## src/rtl/mem_port_arbiter_if.sv

```systemverilog
// mem_port_arbiter_if
//   Bundles the requester command buses, the completion handshakes and the
//   unified memory port that mem_port_arbiter sits between.
//   slave  modport: the arbiter (consumes requests and memReady/memRdata,
//                   drives done/rdata/select/busy/mem* and errTimeout)
//   master modport: the environment (fetch, LSU and memory side)
// Parameters: ADDR_W address width, DATA_W data width.
interface mem_port_arbiter_if #(
    parameter int ADDR_W = 32,
    parameter int DATA_W = 32
);
    // Requester A (instruction fetch)
    logic              reqA;
    logic [ADDR_W-1:0] addrA;
    logic [DATA_W-1:0] wdataA;
    logic              weA;
    // Requester B (load/store)
    logic              reqB;
    logic [ADDR_W-1:0] addrB;
    logic [DATA_W-1:0] wdataB;
    logic              weB;
    // Completion / status
    logic              doneA;
    logic              doneB;
    logic [DATA_W-1:0] rdata;
    logic              select;
    logic              busy;
    logic              errTimeout;
    // Memory port
    logic              memReq;
    logic [ADDR_W-1:0] memAddr;
    logic [DATA_W-1:0] memWdata;
    logic              memWe;
    logic              memReady;
    logic [DATA_W-1:0] memRdata;

    modport slave (
        input  reqA, addrA, wdataA, weA,
        input  reqB, addrB, wdataB, weB,
        input  memReady, memRdata,
        output doneA, doneB, rdata, select, busy, errTimeout,
        output memReq, memAddr, memWdata, memWe
    );

    modport master (
        output reqA, addrA, wdataA, weA,
        output reqB, addrB, wdataB, weB,
        output memReady, memRdata,
        input  doneA, doneB, rdata, select, busy, errTimeout,
        input  memReq, memAddr, memWdata, memWe
    );
endinterface

```

## src/rtl/mem_port_arbiter.sv

```systemverilog
// mem_port_arbiter
//   Shares one memory port between instruction fetch (A) and load/store (B).
//   A two-state FSM (IDLE/SERVE) grants one requester at a time, latches its
//   command onto the memory port, and returns registered read data plus a
//   one-cycle done pulse to the owner. Ties are broken round-robin against
//   the last owner; A wins the first tie after reset.
// Ports:
//   clk    : clock, all state changes on the rising edge
//   reset  : synchronous, active-high
//   bus    : mem_port_arbiter_if.slave (requests, done/rdata, memory port)
// Parameters: ADDR_W, DATA_W, TIMEOUT (>=2, only used with ARB_TIMEOUT_EN).
// Optional feature: define ARB_TIMEOUT_EN to abort a SERVE that sees no
//   memReady for TIMEOUT cycles (pulses owner's done with errTimeout).
//   Without it SERVE waits indefinitely and errTimeout is tied 0.
module mem_port_arbiter #(
    parameter int ADDR_W  = 32,
    parameter int DATA_W  = 32,
    parameter int TIMEOUT = 16
) (
    input logic               clk,
    input logic               reset,
    mem_port_arbiter_if.slave bus
);

    localparam logic [0:0] IDLE  = 1'b0;
    localparam logic [0:0] SERVE = 1'b1;

    if (TIMEOUT < 2) begin : g_timeout_range
        $error("mem_port_arbiter: TIMEOUT must be >= 2");
    end

    logic [0:0] state;
    logic       last_owner;
    logic       elig_a;
    logic       elig_b;
    logic       grant_any;
    logic       grant_b;
    logic       finish;

`ifdef ARB_TIMEOUT_EN
    localparam int CNT_W = $clog2(TIMEOUT);
    localparam logic [CNT_W-1:0] CNT_LAST = CNT_W'(TIMEOUT - 1);
    logic [CNT_W-1:0] wait_cnt;
    logic             expire;
`endif

    // A requester whose done pulse is still high is finishing its previous
    // transaction and must not be re-granted on the same edge.
    always_comb begin
        elig_a    = bus.reqA & ~bus.doneA;
        elig_b    = bus.reqB & ~bus.doneB;
        grant_any = elig_a | elig_b;
        grant_b   = (elig_a & elig_b) ? ~last_owner : elig_b;
    end

`ifdef ARB_TIMEOUT_EN
    always_comb begin
        expire = ~bus.memReady & (wait_cnt == CNT_LAST);
        finish = (state == SERVE) & (bus.memReady | expire);
    end
`else
    always_comb begin
        finish = (state == SERVE) & bus.memReady;
    end
    assign bus.errTimeout = 1'b0;
`endif

    // select doubles as the owner register: it is only written on grant, so
    // it names the current owner in SERVE and the last owner in IDLE.
    always_ff @(posedge clk) begin
        if (reset) begin
            state        <= IDLE;
            last_owner   <= 1'b1;
            bus.select   <= 1'b0;
            bus.busy     <= 1'b0;
            bus.memReq   <= 1'b0;
            bus.memAddr  <= '0;
            bus.memWdata <= '0;
            bus.memWe    <= 1'b0;
            bus.rdata    <= '0;
            bus.doneA    <= 1'b0;
            bus.doneB    <= 1'b0;
`ifdef ARB_TIMEOUT_EN
            bus.errTimeout <= 1'b0;
            wait_cnt       <= '0;
`endif
        end else begin
            bus.doneA <= 1'b0;
            bus.doneB <= 1'b0;
`ifdef ARB_TIMEOUT_EN
            bus.errTimeout <= 1'b0;
`endif
            case (state)
                IDLE: begin
                    if (grant_any) begin
                        state        <= SERVE;
                        bus.select   <= grant_b;
                        bus.busy     <= 1'b1;
                        bus.memReq   <= 1'b1;
                        bus.memAddr  <= grant_b ? bus.addrB  : bus.addrA;
                        bus.memWdata <= grant_b ? bus.wdataB : bus.wdataA;
                        bus.memWe    <= grant_b ? bus.weB    : bus.weA;
`ifdef ARB_TIMEOUT_EN
                        wait_cnt     <= '0;
`endif
                    end
                end
                SERVE: begin
                    if (finish) begin
                        state      <= IDLE;
                        bus.busy   <= 1'b0;
                        bus.memReq <= 1'b0;
                        bus.doneA  <= ~bus.select;
                        bus.doneB  <= bus.select;
                        last_owner <= bus.select;
                        if (bus.memReady) begin
                            bus.rdata <= bus.memRdata;
                        end
`ifdef ARB_TIMEOUT_EN
                        else begin
                            bus.errTimeout <= 1'b1;
                        end
`endif
                    end
`ifdef ARB_TIMEOUT_EN
                    else begin
                        wait_cnt <= wait_cnt + 1'b1;
                    end
`endif
                end
                default: state <= IDLE;
            endcase
        end
    end

endmodule

```

## src/flat_wrapper.sv

```systemverilog
// flat-port wrapper written by rule: the top's interface ports become plain ports
module mem_port_arbiter_flat 
#(
    parameter int ADDR_W  = 32,
    parameter int DATA_W  = 32,
    parameter int TIMEOUT = 16
)
  (clk, reset, bus_reqA, bus_addrA, bus_wdataA, bus_weA, bus_reqB, bus_addrB, bus_wdataB, bus_weB, bus_memReady, bus_memRdata, bus_doneA, bus_doneB, bus_rdata, bus_select, bus_busy, bus_errTimeout, bus_memReq, bus_memAddr, bus_memWdata, bus_memWe);
  mem_port_arbiter_if #(.ADDR_W(ADDR_W), .DATA_W(DATA_W)) bus_i ();
  input logic clk;
  input logic reset;
  input wire logic [$bits(bus_i.reqA)-1:0] bus_reqA;
  input wire logic [$bits(bus_i.addrA)-1:0] bus_addrA;
  input wire logic [$bits(bus_i.wdataA)-1:0] bus_wdataA;
  input wire logic [$bits(bus_i.weA)-1:0] bus_weA;
  input wire logic [$bits(bus_i.reqB)-1:0] bus_reqB;
  input wire logic [$bits(bus_i.addrB)-1:0] bus_addrB;
  input wire logic [$bits(bus_i.wdataB)-1:0] bus_wdataB;
  input wire logic [$bits(bus_i.weB)-1:0] bus_weB;
  input wire logic [$bits(bus_i.memReady)-1:0] bus_memReady;
  input wire logic [$bits(bus_i.memRdata)-1:0] bus_memRdata;
  output wire logic [$bits(bus_i.doneA)-1:0] bus_doneA;
  output wire logic [$bits(bus_i.doneB)-1:0] bus_doneB;
  output wire logic [$bits(bus_i.rdata)-1:0] bus_rdata;
  output wire logic [$bits(bus_i.select)-1:0] bus_select;
  output wire logic [$bits(bus_i.busy)-1:0] bus_busy;
  output wire logic [$bits(bus_i.errTimeout)-1:0] bus_errTimeout;
  output wire logic [$bits(bus_i.memReq)-1:0] bus_memReq;
  output wire logic [$bits(bus_i.memAddr)-1:0] bus_memAddr;
  output wire logic [$bits(bus_i.memWdata)-1:0] bus_memWdata;
  output wire logic [$bits(bus_i.memWe)-1:0] bus_memWe;
  assign bus_i.reqA = bus_reqA;
  assign bus_i.addrA = bus_addrA;
  assign bus_i.wdataA = bus_wdataA;
  assign bus_i.weA = bus_weA;
  assign bus_i.reqB = bus_reqB;
  assign bus_i.addrB = bus_addrB;
  assign bus_i.wdataB = bus_wdataB;
  assign bus_i.weB = bus_weB;
  assign bus_i.memReady = bus_memReady;
  assign bus_i.memRdata = bus_memRdata;
  assign bus_doneA = bus_i.doneA;
  assign bus_doneB = bus_i.doneB;
  assign bus_rdata = bus_i.rdata;
  assign bus_select = bus_i.select;
  assign bus_busy = bus_i.busy;
  assign bus_errTimeout = bus_i.errTimeout;
  assign bus_memReq = bus_i.memReq;
  assign bus_memAddr = bus_i.memAddr;
  assign bus_memWdata = bus_i.memWdata;
  assign bus_memWe = bus_i.memWe;
  mem_port_arbiter #(.ADDR_W(ADDR_W), .DATA_W(DATA_W), .TIMEOUT(TIMEOUT)) u_core (.clk(clk), .reset(reset), .bus(bus_i));
endmodule
```

## config.mk

```make
export PLATFORM = asap7
export DESIGN_NAME = mem_port_arbiter_flat
export DESIGN_NICKNAME = d
export VERILOG_FILES = /design/src/rtl/mem_port_arbiter_if.sv /design/src/rtl/mem_port_arbiter.sv /design/src/flat_wrapper.sv
export SDC_FILE = /design/constraint.sdc
export NUM_CORES = 1
export LEC_CHECK = 0
export ABC_AREA = 1
export BUFFER_PORTS_ARGS = -buffer_cell BUFx3_ASAP7_75t_R
export CAP_MARGIN = 20
export CELL_PAD_IN_SITES_DETAIL_PLACEMENT = 0
export CELL_PAD_IN_SITES_GLOBAL_PLACEMENT = 1
export CORE_MARGIN = 2.5
export CORE_UTILIZATION = 36
export CORNER = WC
export DETAILED_ROUTE_END_ITERATION = 16
export GPL_TIMING_DRIVEN = 0
export PLACE_DENSITY_LB_ADDON = 0.15
export SLEW_MARGIN = 0
export SYNTH_ARGS = -nofsm -noshare
export SYNTH_HDL_FRONTEND = slang
export SYNTH_SLANG_ARGS = --single-unit
```

## constraint.sdc

```tcl
# times in ps, capacitances in fF
create_clock -name clk -period 420 [get_ports clk]
set_input_delay 21 -clock clk [delete_from_list [all_inputs] [get_ports clk]]
set_output_delay 21 -clock clk [all_outputs]
set_load 0.5 [all_outputs]
```

==> summary.md <==
The worst setup path is of the reg2reg kind. The die covers 373 µm². Input and output buffers added on the ports amount to 268. For the worst-skew pair, the clock arrives at the later sink with an insertion delay of 101 ps.

The net count of the finished layout is 1429. Measured along the y axis, the die boundary spans 19.3 µm. The deepest level of the CTS H-tree was 3. The run gives 0 as the final-report max-slew violation count.

The post-synthesis area per instance is 0.131 µm², and the number of iterations in the first detailed-routing pass is 4. The area added between synthesis and finish came out at 81.8%. Buffer type at the clock tree root: BUFx4_ASAP7_75t_R. For the final database, setup skew stands at 8.15 ps. After clock tree synthesis, the clock-pin slew on the worst setup and hold paths is 55 ps.

The final route contains 7763 vias. STA classifies the critical path startpoint as a flop. For the total setup violations reported at the end of the flow, the log shows 0. In this run the power density over the cells is 4880 mW/mm². In this run the tightest slew margin relative to its limit is 65.0%. The global-route usage over all layers is 7.84%. The number of nets in the synthesized netlist is 730. Fill cells in the final layout number 1039. The area of all placed cells without fillers was 134 µm².

Data arrival time of the critical path: 484 ps. Setup repair after global routing left no endpoint under its margin. The run gives 100 µm² as the placed cell area.

TritonCTS built the clock tree. Counting I/O delays and the setup requirement, the final critical path takes 400 ps. Of the synthesized area, sequential elements account for 40.7%. The floorplan has 52 rows. For the highest achievable clock rate, the log shows 2.50 GHz. The core region is 200 µm². The leakage power figure is 1740 nW, and the part of the cycle the worst path needs is 95.3%. Dividing the detail-routed wire length by the instance count gives 1.97 µm. In the routed layout, each cell is associated on average with a via count of 5.66.

0 antenna diodes ended up in the layout. The worst-case hold slack is -54.0 ps. Counting flops and latches in the post-synthesis netlist gives 103. Of all nets on the critical path, the largest fanout is 10. In this run the worst hold path is classified as in2reg. The post-synthesis instance area was 73.7 µm²; the aggregate negative setup slack was 0 ps. Entering global routing, the biggest net connects 22 pins. The checks that failed: negative hold slack. The logs give 19 for the number of different library cells in the post-synthesis netlist and 563 for the cell count after synthesis. The tools report the maximum buffer depth of the clock tree as 2. Number of routed nets with antenna violations: 0.

The clock net in this run drives a total of 103 sinks. The tools report the violation count after the first detailed-routing iteration as 112. The congestion estimate from routability-driven global placement came to 0.551. Number of DRC violations after detailed routing: 0. The largest vdd supply drop is 1870 µV. The slew at the pin closest to its max-slew limit is 112 ps, and the detailed-placement wirelength estimate is 1.95 mm. The flow ran to the end, but the final reports show violations. TritonCTS created 9 clock buffers. Cells with a size suffix above 1 make up 59.7% of the layout. The die width is 19.3 µm.

The starting utilization of the core area is 36.8%, and the via count of the first global-routing pass is 6846. The total congestion overflow was 0. The count of final hold-check violations was 29.

Endpoint class of the critical path: a flop. The number of warnings printed during yosys synthesis was 1. The first global-routing pass estimated 3.64 mm of wire. The tool flagged a number of max-cap violations equal to 0. 270 I/O pins were placed. The logs give 503 ps for the data required time at the worst endpoint and 2.70 mm for the aggregate routed wire length.
## metrics by stage
stage | cells | setup slack (ps) | hold WS [ps] | util [%] | power, mW
after floorplan | 563 | 109 | 33.2 | - | 0.368
after global placement | 935 | 77.4 | 58.3 | 50.1 | 0.441
after detailed placement | 935 | 73.6 | 58.7 | 50.1 | 0.443
after CTS | 1142 | 12.6 | -60.5 | 58.6 | 0.622
after global routing | 1371 | 5.46 | -59.8 | 67.0 | 0.676
final | 1371 | 19.7 | -54.0 | 67.0 | 0.654
## path summary, 6_finish.rpt
check | startpoint | end | slack [ps] | depth (start not counted)
max reg2reg | u_core.bus.doneB$_SDFF_PP0_ | u_core.bus.memAddr[1]$_SDFFE_PP0P_ | 20 | 8
min reg2reg | u_core.last_owner$_SDFFE_PP1P_ | u_core.last_owner$_SDFFE_PP1P_ | 86 | 1
min | bus_addrB[21] | u_core.bus.memAddr[21]$_SDFFE_PP0P_ | -54 | 3
max | u_core.bus.doneB$_SDFF_PP0_ | u_core.bus.memAddr[1]$_SDFFE_PP0P_ | 20 | 8
## logic make-up (layout without fill, tap and decap cells)
group,Yosys count,count (layout),synth area share [%]
and+or+nand+nor,77,77,9.29
DFF,103,103,40.7
AOI/OAI and AO/OA,233,233,37.5
other,1,1,0.0593
buffers and inverters,149,853,12.5
## power by group
part	switching [mW]	internal, mW
Combinational	0.104	0.131
Sequential	0.00570	0.254
Clock	0.0952	0.0615
Total	0.205	0.447
## flip-flops by register name, indices dropped and copies added (netlist names)
signal	cells
u_core.state	1
u_core.bus.memWe	1
u_core.bus.doneA	1
u_core.bus.memWdata	32
u_core.bus.rdata	32
u_core.last_owner	1
u_core.bus.doneB	1
u_core.bus.memAddr	32
u_core.bus.memReq	1
u_core.bus.select	1
## layout make-up
cell class                      count  area, µm²  area share, %
Buffer                             44       4.58           3.41
Clock buffer                       10       1.36           1.01
Clock inverter                      6       1.87           1.39
Inverter                          105       4.64           3.46
Multi-Input combinational cell    310       34.5           25.7
Sequential cell                   103       30.0           22.4
Tap cell                          104       3.03           2.26
Tie cell                            1     0.0437         0.0326
Timing Repair Buffer              688       54.1           40.3
## critical path, cell delays in order (launching register included)
cell and delay [ps]:
DFFHQNx1_ASAP7_75t_R 108, AND2x4_ASAP7_75t_R 46, OAI21x1_ASAP7_75t_R 23, BUFx4f_ASAP7_75t_R 59, BUFx6f_ASAP7_75t_R 45, AOI21x1_ASAP7_75t_R 18, BUFx2_ASAP7_75t_R 32, AOI21x1_ASAP7_75t_R 18
BUFx2_ASAP7_75t_R 31
## Yosys cell counts
cell type / instances / share of area (%)
OA21x2_ASAP7_75t_R: 2 / 0.28
AND2x4_ASAP7_75t_R: 1 / 0.20
NOR2x1_ASAP7_75t_R: 3 / 0.36
BUFx3_ASAP7_75t_R: 4 / 0.47
AO22x1_ASAP7_75t_R: 32 / 5.7
INVx2_ASAP7_75t_R: 3 / 0.24
AND3x1_ASAP7_75t_R: 3 / 0.36
OAI21x1_ASAP7_75t_R: 67 / 11
BUFx6f_ASAP7_75t_R: 17 / 3.4
INVx1_ASAP7_75t_R: 102 / 6.1
AND2x2_ASAP7_75t_R: 2 / 0.24
TIELOx1_ASAP7_75t_R: 1 / 0.059
NAND2x1_ASAP7_75t_R: 66 / 7.8
BUFx4f_ASAP7_75t_R: 1 / 0.16
OR3x1_ASAP7_75t_R: 1 / 0.12
AOI21x1_ASAP7_75t_R: 132 / 21
DFFHQNx1_ASAP7_75t_R: 103 / 41
BUFx2_ASAP7_75t_R: 22 / 2.2
NAND2x2_ASAP7_75t_R: 1 / 0.20
## metal layers
metal | up-vias | routed length, µm | track usage [%]
M7 | - | 0 | 0
M6 | 0 | 0 | 0
M5 | 0 | 230 | 4.63
M4 | 157 | 373 | 6.46
M3 | 459 | 1220 | 14.4
M2 | 3939 | 876 | 13.5
M1 | 3208 | - | -
## layout by cell type, fill, tap and decap left out
cell type / netlist / final
AND2x2_ASAP7_75t_R: 2 / 2
AND2x4_ASAP7_75t_R: 1 / 1
AND3x1_ASAP7_75t_R: 3 / 3
AO22x1_ASAP7_75t_R: 32 / 32
AOI21x1_ASAP7_75t_R: 132 / 132
BUFx2_ASAP7_75t_R: 22 / 442
BUFx24_ASAP7_75t_R: 0 / 1
BUFx3_ASAP7_75t_R: 4 / 271
BUFx4_ASAP7_75t_R: 0 / 9
BUFx4f_ASAP7_75t_R: 1 / 2
BUFx6f_ASAP7_75t_R: 17 / 17
CKINVDCx10_ASAP7_75t_R: 0 / 1
CKINVDCx5p33_ASAP7_75t_R: 0 / 1
CKINVDCx6p67_ASAP7_75t_R: 0 / 1
CKINVDCx8_ASAP7_75t_R: 0 / 1
CKINVDCx9p33_ASAP7_75t_R: 0 / 1
DFFHQNx1_ASAP7_75t_R: 103 / 103
INVx1_ASAP7_75t_R: 102 / 102
INVx2_ASAP7_75t_R: 3 / 3
INVx6_ASAP7_75t_R: 0 / 1
NAND2x1_ASAP7_75t_R: 66 / 66
NAND2x2_ASAP7_75t_R: 1 / 1
NOR2x1_ASAP7_75t_R: 3 / 3
OA21x2_ASAP7_75t_R: 2 / 2
OAI21x1_ASAP7_75t_R: 67 / 67
OR3x1_ASAP7_75t_R: 1 / 1
TIELOx1_ASAP7_75t_R: 1 / 1
## timing repair
item / in CTS / in global routing
endpoints found under the setup margin: 0 / 8
setup buffers: 0 / 0
hold endpoints to repair: 99 / 70
gates resized for setup: 0 / 1
hold buffers: 191 / 229
Note: power is estimated with default switching activity, not from simulation.
